### config.mk
export PLATFORM = ihp-sg13g2
export DESIGN_NAME = sc_point_datapath
export DESIGN_NICKNAME = d
export VERILOG_FILES = /design/src/rtl/sc_point_pkg.sv /design/src/rtl/sc_point_timer.sv /design/src/rtl/sc_point_datapath.sv
export SDC_FILE = /design/constraint.sdc
export NUM_CORES = 1
export LEC_CHECK = 0
export CORE_MARGIN = 24
export CORE_UTILIZATION = 30
export CTS_CLUSTER_SIZE = 7
export DETAILED_ROUTE_END_ITERATION = 10
export DONT_BUFFER_PORTS = 1
export PLACE_DENSITY = 0.56
export SLEW_MARGIN = 10
export SYNTH_ARGS = -nofsm -noshare
export SYNTH_HDL_FRONTEND = slang
export SYNTH_SLANG_ARGS = --single-unit
### constraint.sdc
create_clock -name SC_POINTDATAPATH_CLOCK_50 -period 0.8 [get_ports SC_POINTDATAPATH_CLOCK_50]
set_input_delay 0.16 -clock SC_POINTDATAPATH_CLOCK_50 [delete_from_list [all_inputs] [get_ports SC_POINTDATAPATH_CLOCK_50]]
set_output_delay 0.16 -clock SC_POINTDATAPATH_CLOCK_50 [all_outputs]
set_load 0.02 [all_outputs]
### src/rtl/sc_point_pkg.sv
`default_nettype none
// ============================================================================
// Module   : sc_point_pkg
// Purpose  : Shared encodings and helpers for the falling-point datapath.
// Revision : 1.0 - initial release
// ============================================================================
package sc_point_pkg;

  localparam logic [1:0] SHIFT_NOP   = 2'b00;
  localparam logic [1:0] SHIFT_LEFT  = 2'b01;
  localparam logic [1:0] SHIFT_RIGHT = 2'b10;
  localparam logic [1:0] SHIFT_HOLD  = 2'b11;

  localparam logic ACT_LOW_ASSERT   = 1'b0;
  localparam logic ACT_LOW_DEASSERT = 1'b1;

  localparam int MAX_COLS = 64;

  // One-hot column with the point re-centred; callers truncate to their width.
  function automatic logic [MAX_COLS-1:0] centerColumn(input int cols);
    return MAX_COLS'(1) << (cols / 2);
  endfunction

endpackage
`default_nettype wire

### src/rtl/sc_point_timer.sv
`default_nettype none
// ============================================================================
// Module   : sc_point_timer
// Purpose  : Saturating up-counter with clear; flags T0 when it hits T0_LIMIT.
// Revision : 1.0 - initial release
// ============================================================================
module sc_point_timer
  import sc_point_pkg::*;
#(
  parameter int T0_LIMIT = 4
) (
  input  logic clk,
  input  logic rst,
  input  logic i_upcountLow,
  input  logic i_clearCounterLow,
  output logic o_t0Low
);

  localparam int TW = $clog2(T0_LIMIT + 1);
  localparam logic [TW-1:0] c_LIMIT = TW'(T0_LIMIT);

  logic [TW-1:0] r_count;

  always_ff @(posedge clk) begin
    if (rst) begin
      r_count <= '0;
    end else if (i_clearCounterLow == ACT_LOW_ASSERT) begin
      r_count <= '0;
    end else if (i_upcountLow == ACT_LOW_ASSERT && r_count < c_LIMIT) begin
      r_count <= r_count + 1'b1;
    end
  end

  assign o_t0Low = ~(r_count == c_LIMIT);

endmodule
`default_nettype wire

### src/rtl/sc_point_datapath.sv
`default_nettype none
// ============================================================================
// Module   : sc_point_datapath
// Purpose  : Falling-point position registers, decodes and T0 timer responder.
// Revision : 1.0 - initial release
// ============================================================================
module sc_point_datapath
  import sc_point_pkg::*;
#(
  parameter int COLS     = 8,
  parameter int ROWS     = 8,
  parameter int T0_LIMIT = 4
) (
  input  logic                    SC_POINTDATAPATH_CLOCK_50,
  input  logic                    SC_POINTDATAPATH_RESET_InHigh,
  input  logic                    SC_POINTDATAPATH_clear_InLow,
  input  logic                    SC_POINTDATAPATH_load1_InLow,
  input  logic [1:0]              SC_POINTDATAPATH_shiftselection_In,
  input  logic                    SC_POINTDATAPATH_upcount_InLow,
  input  logic                    SC_POINTDATAPATH_clearcounter_InLow,
  output logic                    SC_POINTDATAPATH_T0_OutLow,
  output logic                    SC_POINTDATAPATH_bottomsidecomparator_OutLow,
  output logic [COLS-1:0]         SC_POINTDATAPATH_column_Out,
  output logic [$clog2(ROWS)-1:0] SC_POINTDATAPATH_row_Out,
  output logic [ROWS-1:0]         SC_POINTDATAPATH_rowdecode_Out
);

  localparam int ROW_W = $clog2(ROWS);
  localparam logic [COLS-1:0]  c_CENTER_COLUMN = COLS'(centerColumn(COLS));
  localparam logic [ROW_W-1:0] c_LAST_ROW      = ROW_W'(ROWS - 1);

  logic [COLS-1:0]  r_column;
  logic [ROW_W-1:0] r_row;

  // clear beats load1, and load1 beats shift; edges saturate so the column stays one-hot.
  always_ff @(posedge SC_POINTDATAPATH_CLOCK_50) begin
    if (SC_POINTDATAPATH_RESET_InHigh) begin
      r_column <= c_CENTER_COLUMN;
      r_row    <= '0;
    end else if (SC_POINTDATAPATH_clear_InLow == ACT_LOW_ASSERT) begin
      r_column <= c_CENTER_COLUMN;
      r_row    <= '0;
    end else if (SC_POINTDATAPATH_load1_InLow == ACT_LOW_ASSERT) begin
      if (r_row < c_LAST_ROW) begin
        r_row <= r_row + 1'b1;
      end
    end else begin
      case (SC_POINTDATAPATH_shiftselection_In)
        SHIFT_LEFT: begin
          if (!r_column[COLS-1]) r_column <= r_column << 1;
        end
        SHIFT_RIGHT: begin
          if (!r_column[0]) r_column <= r_column >> 1;
        end
        default: begin
          r_column <= r_column;
        end
      endcase
    end
  end

  sc_point_timer #(
    .T0_LIMIT (T0_LIMIT)
  ) u_timer (
    .clk               (SC_POINTDATAPATH_CLOCK_50),
    .rst               (SC_POINTDATAPATH_RESET_InHigh),
    .i_upcountLow      (SC_POINTDATAPATH_upcount_InLow),
    .i_clearCounterLow (SC_POINTDATAPATH_clearcounter_InLow),
    .o_t0Low           (SC_POINTDATAPATH_T0_OutLow)
  );

  assign SC_POINTDATAPATH_column_Out                  = r_column;
  assign SC_POINTDATAPATH_row_Out                     = r_row;
  assign SC_POINTDATAPATH_rowdecode_Out               = ROWS'(1) << r_row;
  assign SC_POINTDATAPATH_bottomsidecomparator_OutLow = ~(r_row == c_LAST_ROW);

endmodule
`default_nettype wire

==> qor.tcl, run 1 <==
set qor(outcome) {finished, violations left}
set qor(violations_in_the_final_reports) {negative setup slack}
set qor(fin_crit_sh) 1.14
set qor(fanout_violations) 0
set qor(critPathArrivalTime_ps) 750
set qor(synth.cell_area_um2) 1440
set qor(gr-usage-all-layers) 0.0309
set qor(top_signal_layer_used) {Metal4}
set qor(headroom_to_the_max_slew_limit) 0.917
set qor(fmaxAchievable_ghz) 1.10
set qor(die_width_um) 117
set qor(ys_seq_area_frac) 0.475
set qor(final_antenna_net_count) 0
set qor(drc_errors) 0
set qor(hpwl_um) 2540
set qor(cts_sinks) 14
set qor(metal3WireLength_um) 1540
set qor(floorplan.core_area_um2) 4440
set qor(cap_violations) 0
set qor(final-hold-violation-count) 0
set qor(route.metal4.wl_um) 39
set qor(worst_skew_late_latency_ps) 170
set qor(finalMaxSlewViolations) 0
set qor(worst-r2r-cell-count) 4
set qor(post_drt_wl_per_cell_um) 22.4
set qor(post-layout-total-power_uw) 1310
set qor(grt_start_max_net_pins) 9
set qor(critPathCaptureType) {output pin}
set qor(route.vias.total) 785
set qor(routed_wl_um) 3250
set qor(yosys.cell_count.top_type) {dfrbpq_1}
set qor(grt_first_pass_wirelength_um) 4690
set qor(gpl.final_weighted_congestion) 0.558
set qor(place_area_um2) 1730
set qor(synth.ff_latch_count) 14
set qor(grt_pass1_vias) 761
set qor(setup.worst_path.class) {register to output pin}
set qor(clock_tree_root_buffer_cell) {buf_2}
set qor(p_per_area_nw_per_um2) 668
set qor(timing.hold.ws_ps) 102
set qor(placement_rows) 17
set qor(antenna_found_initial) 0
set qor(place.port_buffers) 0
set qor(fp.dieH_um) 117
set qor(p_leak_uw) 0.160
set qor(timing.critical_path.from_type) {register}
set qor(fin_area_um2) 1960
set qor(dr.first_iter.drc_count) 26
set qor(drt-vias-per-instance) 5.41
set qor(avgSynthCellArea_um2) 15.4
set qor(io_pins) 29
set qor(cts_h_tree_depth) 1
set qor(cp_max_fo) 8
set qor(period_needed_ps) 912
set qor(detailedRoute.firstPassIterationCount) 4
set qor(most_numerous_cell_types_in_the_synthesized_netlist) {dfrbpq_1, nand3_1, inv_1, nor2_1, nand2_1}
set qor(drt-metal2-wl_um) 1670
set qor(worst_hold_path_stage_count) 2
set qor(synth-main-ff-cell) {dfrbpq_1}
set qor(min_path_type) {primary input to register}
set qor(vdd.ir_drop.worst_mv) 5.08
set qor(grt-ovfl-total) 0
set qor(timing.final.ws_setup_ps) -112
set qor(worst_pin_slew_ps) 209
set qor(synth.top_cells.by_area) {dfrbpq_1, nand3_1, a21o_1}
set qor(finalSetupViolCount) 9
set qor(finish.utilization) 0.442
set qor(path_clk_slew_ps) 80
set qor(maximum_clock_insertion_buffer_count) 2
set qor(postSynthCellCount) 94
set qor(floorplan.initialDensity) 0.325
set qor(well_tap_count) 0
set qor(yosys.area.top_type) {dfrbpq_1}
set qor(cts_tree) {built}
set qor(synth_top_area_frac) 0.475
set qor(post_route_cells_drive_above_1_share) 0.276
set qor(yosys_warnings) 1
set qor(fin_worst_skew_ps) 0.739
set qor(place_worst_setup_slack_ps) -0.898
set qor(die_area_um2) 13800
set qor(grt_setup_unrepaired) {yes}
set qor(cts_made_buffers) 3
set qor(antennaDiodeCount) 0
set qor(area.growth.synth_to_final_pct) 35.8
set qor(cp_data_required_time_ps) 640
set qor(netlist-cell-type-count) 23
set qor(nets) 154
path summary, 6_finish.rpt:
check	start	endpoint	slack [ps]
setup / recovery	SC_POINTDATAPATH_row_Out[1]	SC_POINTDATAPATH_rowdecode_Out[7]	-110
hold / removal	SC_POINTDATAPATH_load1_InLow	SC_POINTDATAPATH_column_Out[0]	100
setup reg to reg	SC_POINTDATAPATH_column_Out[0]	SC_POINTDATAPATH_column_Out[7]	10
hold reg to reg	u_timer.r_count[2]	u_timer.r_count[2]	330
metrics by stage:
step	cells	TNS (ps)
after floorplan	107	0
after global placement	132	-14.2
after detailed placement	132	-0.898
after CTS	142	-769
after global routing	145	-1500
final	145	-671
kinds of logic after synthesis:
kind of cell	Yosys count	share of synthesized area
buffers and inverters	11	0.0503
and+or+nand+nor	47	0.290
DFF	14	0.475
AOI/OAI and AO/OA	19	0.160
other	1	0.00503
xor gates and xnor gates	2	0.0201
layout make-up:
class	count	area, µm²
fill	298	2480
multi-input combinational	68	709
sequential	14	695
timing repair buffer	37	365
tie	14	102
inverter	8	56.2
clock buffer	4	34.5
routing by layer:
metal | vias to the layer above | track usage
Metal5 | - | 0
Metal2 | 350 | 0.0724
Metal4 | 0 | 0
Metal1 | 421 | -
Metal3 | 14 | 0.0534
timing repair:
item,4_1_cts,5_1_grt
setup buffers,6,3
resized for setup,12,20
setup endpoints to repair,15,20
pin swaps,1,5
hold buffers,0,0
cells in the final DEF (no fill, tap or decap), types with 3 or more instances in the layout:
master,n
buf_2,11
nor2_1,7
dfrbpq_2,5
nor3_1,4
dfrbpq_1,9
buf_1,25
a221oi_1,4
nand2b_1,3
o21ai_1,3
inv_1,3
nor2b_2,4
a21o_1,5
nand2_1,7
a21oi_2,4
nand3_1,11
nor2b_1,3
tiehi,14
buf_8,5
inv_2,4
where the power goes:
group,internal [µW],total [µW],switching [µW]
registers,949,961,11.6
logic,55.7,120,64.1
clock network,89.5,230,140
state kept, by name (all words and copies together) (netlist names):
| register | count |
|---|---|
| SC_POINTDATAPATH_column_Out | 8 |
| SC_POINTDATAPATH_row_Out | 3 |
| u_timer.r_count | 3 |
critical path, stage by stage (launching register included):
cell and delay, ps:
dfrbpq_2 280, nand3_1 150, buf_2 120, inv_4 40
Power figures use the tool's default switching activity.
==> inputs of run 2 (changes only) <==
Settings changed: CTS_CLUSTER_DIAMETER set to 30, SYNTH_HIERARCHICAL set to 1, TNS_END_PERCENT set to 1.
==> qor.tcl, run 2 <==
set qor(drt-metal2-wl_um) 2090 ;# +26%
set qor(cp_max_fo) 8 ;# unchanged
set qor(placement_rows) 17 ;# unchanged
set qor(timing.hold.worst_endpoint) {SC_POINTDATAPATH_column_Out[0]}
set qor(antennaDiodeCount) 0 ;# unchanged
set qor(hpwl_um) 2630 ;# +3.5%
set qor(cp_data_required_time_ps) 640 ;# about the same
set qor(yosys_warnings) 4 ;# +3
set qor(clock_tree_root_buffer_cell) {buf_2}
set qor(grt_pass1_vias) 789 ;# +3.7%
set qor(worst_pin_slew_ps) 156 ;# -52.5 ps
set qor(register_area_um2) 695 ;# unchanged
set qor(slowest_stage_cell_cp) {dfrbpq_2}
set qor(timing.critical_path.from_type) {register}
set qor(synth.cell_area_um2) 1430 ;# -0.75%
set qor(die_width_um) 117 ;# -0.23%
set qor(finish.utilization) 0.433 ;# -0.00858
set qor(p_leak_uw) 0.165 ;# +3.4%
set qor(route.metal4.wl_um) 40 ;# +2.6%
set qor(nets) 154 ;# unchanged
set qor(grt_setup_unrepaired) {yes}
set qor(violations_in_the_final_reports) {negative setup slack}
set qor(yosys.area.top_type) {dfrbpq_1}
set qor(slowest_cell_delay_on_critical_path_ps) 240 ;# -40 ps
set qor(fin_worst_skew_ps) 4.15 ;# +3.41 ps
set qor(vdd.ir_drop.worst_mv) 4.13 ;# -19%
set qor(worst-r2r-cell-count) 5 ;# +1
set qor(dr.first_iter.drc_count) 64 ;# +150%
set qor(fin_crit_sh) 1.10 ;# -0.0430
set qor(cts_sinks) 14 ;# unchanged
set qor(grt_start_max_net_pins) 9 ;# unchanged
set qor(cts_tree) {built}
set qor(final_antenna_net_count) 0 ;# unchanged
set qor(post_route_cells_drive_above_1_share) 0.269 ;# -0.00690
set qor(layout.filler_cells) 280 ;# -6.0%
set qor(rr_endpoint) {SC_POINTDATAPATH_column_Out[3]}
set qor(worst_hold_path_stage_count) 1 ;# -1
set qor(worst_skew_late_latency_ps) 180 ;# about the same
set qor(ys_seq_area_frac) 0.478 ;# +0.00361
set qor(dp_cells) 132 ;# unchanged
set qor(hp-start) {SC_POINTDATAPATH_load1_InLow}
set qor(netlist-cell-type-count) 21 ;# -8.7%
set qor(cp-startpoint) {SC_POINTDATAPATH_row_Out[0]}
set qor(avgSynthCellArea_um2) 14.9 ;# -2.8%
set qor(final-hold-violation-count) 0 ;# unchanged
set qor(cts_h_tree_depth) 1 ;# unchanged
set qor(multiInputGateArea_um2) 728 ;# +2.6%
set qor(crit-reg2reg-launch) {SC_POINTDATAPATH_column_Out[7]}
set qor(finalSetupViolCount) 11 ;# +2
set qor(metal3WireLength_um) 1230 ;# -20%
set qor(critPathArrivalTime_ps) 720 ;# -30 ps
set qor(cts_made_buffers) 3 ;# unchanged
set qor(post_drt_wl_per_cell_um) 23.2 ;# +3.5%
set qor(place.port_buffers) 0 ;# unchanged
set qor(min_path_type) {primary input to register}
set qor(worstPathCellList) {buf_1 > nor2b_2 > and2_2}
set qor(gr-usage-all-layers) 0.0357 ;# +0.00470
set qor(grt_first_pass_wirelength_um) 5420 ;# +16%
set qor(finalMaxSlewViolations) 0 ;# unchanged
set qor(well_tap_count) 0 ;# unchanged
set qor(outcome) {finished, violations left}
set qor(area.growth.synth_to_final_pct) 34.2
set qor(setup.worst_path.class) {register to output pin}
set qor(critPathCaptureType) {output pin}
set qor(route.vias.total) 816 ;# +3.9%
set qor(largest_register_ff_count) 8 ;# unchanged
set qor(path_clk_slew_ps) 80 ;# about the same
set qor(die_area_um2) 13700 ;# -0.45%
set qor(synth.top_cells.by_area) {dfrbpq_1, nand3_1, nor2_1}
set qor(floorplan.initialDensity) 0.323 ;# -0.00245
set qor(drt-vias-per-instance) 5.63 ;# +3.9%
set qor(routed_wl_um) 3360 ;# +3.5%
set qor(post-layout-total-power_uw) 1310 ;# -0.35%
set qor(period_needed_ps) 878 ;# -34.4 ps
set qor(drc_errors) 0 ;# unchanged
set qor(synth-main-ff-cell) {dfrbpq_1}
set qor(cap_violations) 0 ;# unchanged
set qor(headroom_to_the_max_slew_limit) 0.938 ;# +0.0210
set qor(postSynthCellCount) 96 ;# +2.1%
set qor(mostFrequentLayoutCell) {buf_1}
set qor(fanout_violations) 0 ;# unchanged
set qor(fp.dieH_um) 117 ;# -0.23%
set qor(maximum_clock_insertion_buffer_count) 2 ;# unchanged
set qor(timing.final.ws_setup_ps) -77.8 ;# +34.4 ps
set qor(most_numerous_cell_types_in_the_synthesized_netlist) {dfrbpq_1, nand3_1, nor2_1}
set qor(cp_num_buf_inv) 1 ;# -1
set qor(gpl.final_weighted_congestion) 0.505 ;# -9.5%
set qor(synth.ff_latch_count) 14 ;# unchanged
set qor(floorplan.core_area_um2) 4440 ;# unchanged
set qor(yosys.cell_count.top_type) {dfrbpq_1}
set qor(io_pins) 29 ;# unchanged
set qor(final_cells) 145 ;# unchanged
set qor(reg2reg_setup_slack_ps) -10 ;# -20 ps
set qor(p_per_area_nw_per_um2) 679 ;# +1.6%
set qor(grt-ovfl-total) 0 ;# unchanged
set qor(final_cell_mix) {buf_1, tiehi, buf_2}
set qor(detailedRoute.firstPassIterationCount) 4 ;# unchanged
set qor(synth_top_area_frac) 0.478 ;# +0.00361
set qor(fmaxAchievable_ghz) 1.14 ;# +3.9%
set qor(antenna_found_initial) 0 ;# unchanged
set qor(critPathTopFamily) {flip-flops}
## run 2: routing by layer
metal	up-vias	share of wire	global-route usage
Metal5	-	0	0
Metal4	0	0.012	0
Metal3	11	0.37	0.0495
Metal2	378	0.62	0.0992
Metal1	427	-	-
## run 2: where the power goes
part / internal [µW] / total, µW / switching [µW]
Sequential: 949 / 960 / 11.1
Combinational: 51.7 / 117 / 64.8
Clock: 89.5 / 229 / 139
## run 2: worst max path at each step
stage          slack, ps  cells past startpoint                                end
2_1_floorplan          7                      5     SC_POINTDATAPATH_column_Out[3]
3_3_place_gp         -10                      5     SC_POINTDATAPATH_column_Out[2]
3_5_place_dp         -50                      5     SC_POINTDATAPATH_column_Out[3]
4_1_cts              -50                      3  SC_POINTDATAPATH_rowdecode_Out[2]
5_1_grt             -140                      3  SC_POINTDATAPATH_rowdecode_Out[7]
6_report             -80                      3  SC_POINTDATAPATH_rowdecode_Out[6]
## run 2: per-stage QoR
step	setup WS [ps]	area [µm²]	TNS, ps	hold slack [ps]
3_3_place_gp	-11.6	1710	-20.7	270
6_report	-77.8	1920	-486	72.2
4_1_cts	-52.9	1890	-373	64.9
3_5_place_dp	-50.3	1710	-120	271
2_1_floorplan	7.41	1530	0	246
5_1_grt	-141	1920	-1520	52.7
## run 2: what timing repair did
action                     CTS  global route
gates resized for setup     21            10
hold buffers                 0             0
hold endpoints to repair     0             0
pin swaps                    5             5
setup buffers                9             0
setup endpoints to repair   16            21
## run 2: logic make-up (layout without fill, tap and decap cells)
logic type	Yosys count	in the layout	synth area share
simple gates	50	50	0.303
xor+xnor	1	1	0.0101
other cells	2	14	0.0101
buf+inv	8	45	0.0367
compound gates	21	21	0.162
flops	14	14	0.478
## run 2: cell type report
type,instances,area share
flip-flops and latches,14,0.361
tie cells,14,0.0528
multi-input cells,72,0.378
clock buffers,4,0.0179
inverters,7,0.0255
repair buffers,34,0.164
==> inputs of run 3 (changes only) <==
Settings changed: PLACE_DENSITY 0.56 to 0.47.
==> qor.tcl, run 3 (same netlist as run 2, synthesis figures left out) <==
set qor(outcome) {finished, violations left}
set qor(violations_in_the_final_reports) {negative setup slack}
set qor(cp-startpoint) {SC_POINTDATAPATH_row_Out[1]}
set qor(critPathArrivalTime_ps) 710 ;# about the same
set qor(cp_data_required_time_ps) 640 ;# about the same
set qor(layout.filler_cells) 297 ;# +6.1%
set qor(final-hold-violation-count) 0 ;# unchanged
set qor(die_area_um2) 13700 ;# unchanged
set qor(nets) 155 ;# +0.65%
set qor(io_pins) 29 ;# unchanged
set qor(place_worst_setup_slack_ps) -4.47 ;# +45.8 ps
set qor(drc_errors) 0 ;# unchanged
set qor(finalMaxSlewViolations) 0 ;# unchanged
set qor(worst_pin_slew_ps) 152 ;# -4.52 ps
set qor(floorplan.core_area_um2) 4440 ;# unchanged
set qor(timing.critical_path.from_type) {register}
set qor(grt_setup_unrepaired) {yes}
set qor(floorplan.initialDensity) 0.323 ;# unchanged
set qor(critPathCaptureType) {output pin}
set qor(fmaxAchievable_ghz) 1.14 ;# +0.47%
set qor(gr-usage-all-layers) 0.0351 ;# -0.000589
set qor(routed_wl_um) 3390 ;# +0.92%
set qor(cts_h_tree_depth) 1 ;# unchanged
set qor(antenna_found_initial) 0 ;# unchanged
set qor(cts_tree) {built}
set qor(hpwl_um) 2730 ;# +4.0%
set qor(area.growth.synth_to_final_pct) 30.1
set qor(maximum_clock_insertion_buffer_count) 2 ;# unchanged
set qor(post_drt_wl_per_cell_um) 23.2 ;# +0.23%
set qor(fp.dieH_um) 117 ;# unchanged
set qor(period_needed_ps) 874 ;# -4.07 ps
set qor(metal3WireLength_um) 1260 ;# +2.8%
set qor(drt-metal2-wl_um) 2030 ;# -3.2%
set qor(setup.worst_path.class) {register to output pin}
set qor(grt_first_pass_wirelength_um) 5260 ;# -3.0%
set qor(drt-vias-per-instance) 5.42 ;# -3.7%
set qor(cap_violations) 0 ;# unchanged
set qor(finalSetupViolCount) 13 ;# +2
set qor(grt-ovfl-total) 0 ;# unchanged
set qor(p_leak_uw) 0.165 ;# -0.31%
set qor(gpl.final_weighted_congestion) 0.484 ;# -4.0%
set qor(fin_worst_skew_ps) 7.13 ;# +2.98 ps
set qor(timing.hold.ws_ps) 59.9 ;# -12.4 ps
set qor(hp-start) {SC_POINTDATAPATH_load1_InLow}
set qor(fanout_violations) 0 ;# unchanged
set qor(placement_rows) 17 ;# unchanged
set qor(post_route_cells_drive_above_1_share) 0.192 ;# -0.0772
set qor(min_path_type) {primary input to register}
set qor(crit-reg2reg-launch) {SC_POINTDATAPATH_column_Out[7]}
set qor(detailedRoute.firstPassIterationCount) 4 ;# unchanged
set qor(antennaDiodeCount) 0 ;# unchanged
set qor(cts_made_buffers) 3 ;# unchanged
set qor(dr.first_iter.drc_count) 38 ;# -41%
set qor(die_width_um) 117 ;# unchanged
set qor(vdd.ir_drop.worst_mv) 3.27 ;# -21%
set qor(p_per_area_nw_per_um2) 701 ;# +3.3%
set qor(worst_skew_late_latency_ps) 180 ;# about the same
set qor(route.vias.total) 791 ;# -3.1%
set qor(cts_sinks) 14 ;# unchanged
set qor(grt_start_max_net_pins) 9 ;# unchanged
set qor(largest_register_ff_count) 8 ;# unchanged
set qor(well_tap_count) 0 ;# unchanged
set qor(timing.final.ws_setup_ps) -73.7 ;# +4.07 ps
set qor(headroom_to_the_max_slew_limit) 0.939 ;# +0.00180
set qor(mostFrequentLayoutCell) {buf_1}
set qor(place.port_buffers) 0 ;# unchanged
set qor(path_clk_slew_ps) 80 ;# about the same
set qor(final_cell_mix) {buf_1, tiehi, buf_2}
set qor(reg2reg_setup_slack_ps) -10 ;# about the same
set qor(final_antenna_net_count) 0 ;# unchanged
set qor(grt_pass1_vias) 763 ;# -3.3%
set qor(route.metal4.wl_um) 104 ;# +160%
set qor(fin_crit_sh) 1.09 ;# -0.00509
set qor(cp_max_fo) 5 ;# -3
set qor(clock_tree_root_buffer_cell) {buf_2}
[run 3: cell count changes in the layout (fill, tap and decap cells not counted), sizes merged]
cell,before,now
buf,38,39
[run 3: what timing repair did]
action	CTS	global route
setup buffers	6	2
pin swaps	3	1
resized for setup	11	4
hold buffers	0	0
endpoints found under the setup margin	16	20
[run 3: worst paths after layout]
path | to | cells after the start
worst max-delay path | SC_POINTDATAPATH_rowdecode_Out[2] | 3
worst min register to register | u_timer/r_count[1] | 2
worst min-delay path | SC_POINTDATAPATH_column_Out[0] | 1
worst max register to register | SC_POINTDATAPATH_column_Out[2] | 5
[run 3: layout make-up]
| cell class | instances | area [µm²] | share of cell area |
|---|---|---|---|
| Multi-Input combinational cell | 72 | 706 | 0.378 |
| Sequential cell | 14 | 693 | 0.372 |
| Timing Repair Buffer | 35 | 290 | 0.156 |
| Tie cell | 14 | 102 | 0.0545 |
| Inverter | 7 | 39.9 | 0.0214 |
| Clock buffer | 4 | 34.5 | 0.0185 |
[run 3: power by group]
group	switching (µW)	internal [µW]
Combinational	64.2	51.1
Sequential	10.0	947
Clock	146	89.6
Total	220	1090
[run 3: critical path: stages (launching register included)]
cell and delay (ps):
dfrbpq_2 230, inv_1 70, nor3_2 110, buf_2 120
[run 3: per-stage QoR]
step | power [µW] | area (µm²) | setup TNS (ps) | util | cells
final | 1310 | 1870 | -579 | 0.420 | 146
after global routing | 1370 | 1870 | -2030 | 0.420 | 146
after CTS | 1320 | 1840 | -615 | 0.415 | 144
after detailed placement | 1090 | 1730 | -8.44 | 0.390 | 134
after global placement | 1090 | 1730 | 0 | 0.390 | 134
after floorplan | 1050 | 1530 | 0 | - | 108
[run 3: metal layers]
| metal | part of all wire | track usage |
|---|---|---|
| Metal2 | 0.60 | 0.0978 |
| Metal3 | 0.37 | 0.0484 |
| Metal4 | 0.031 | 0 |
| Metal5 | 0 | 0 |
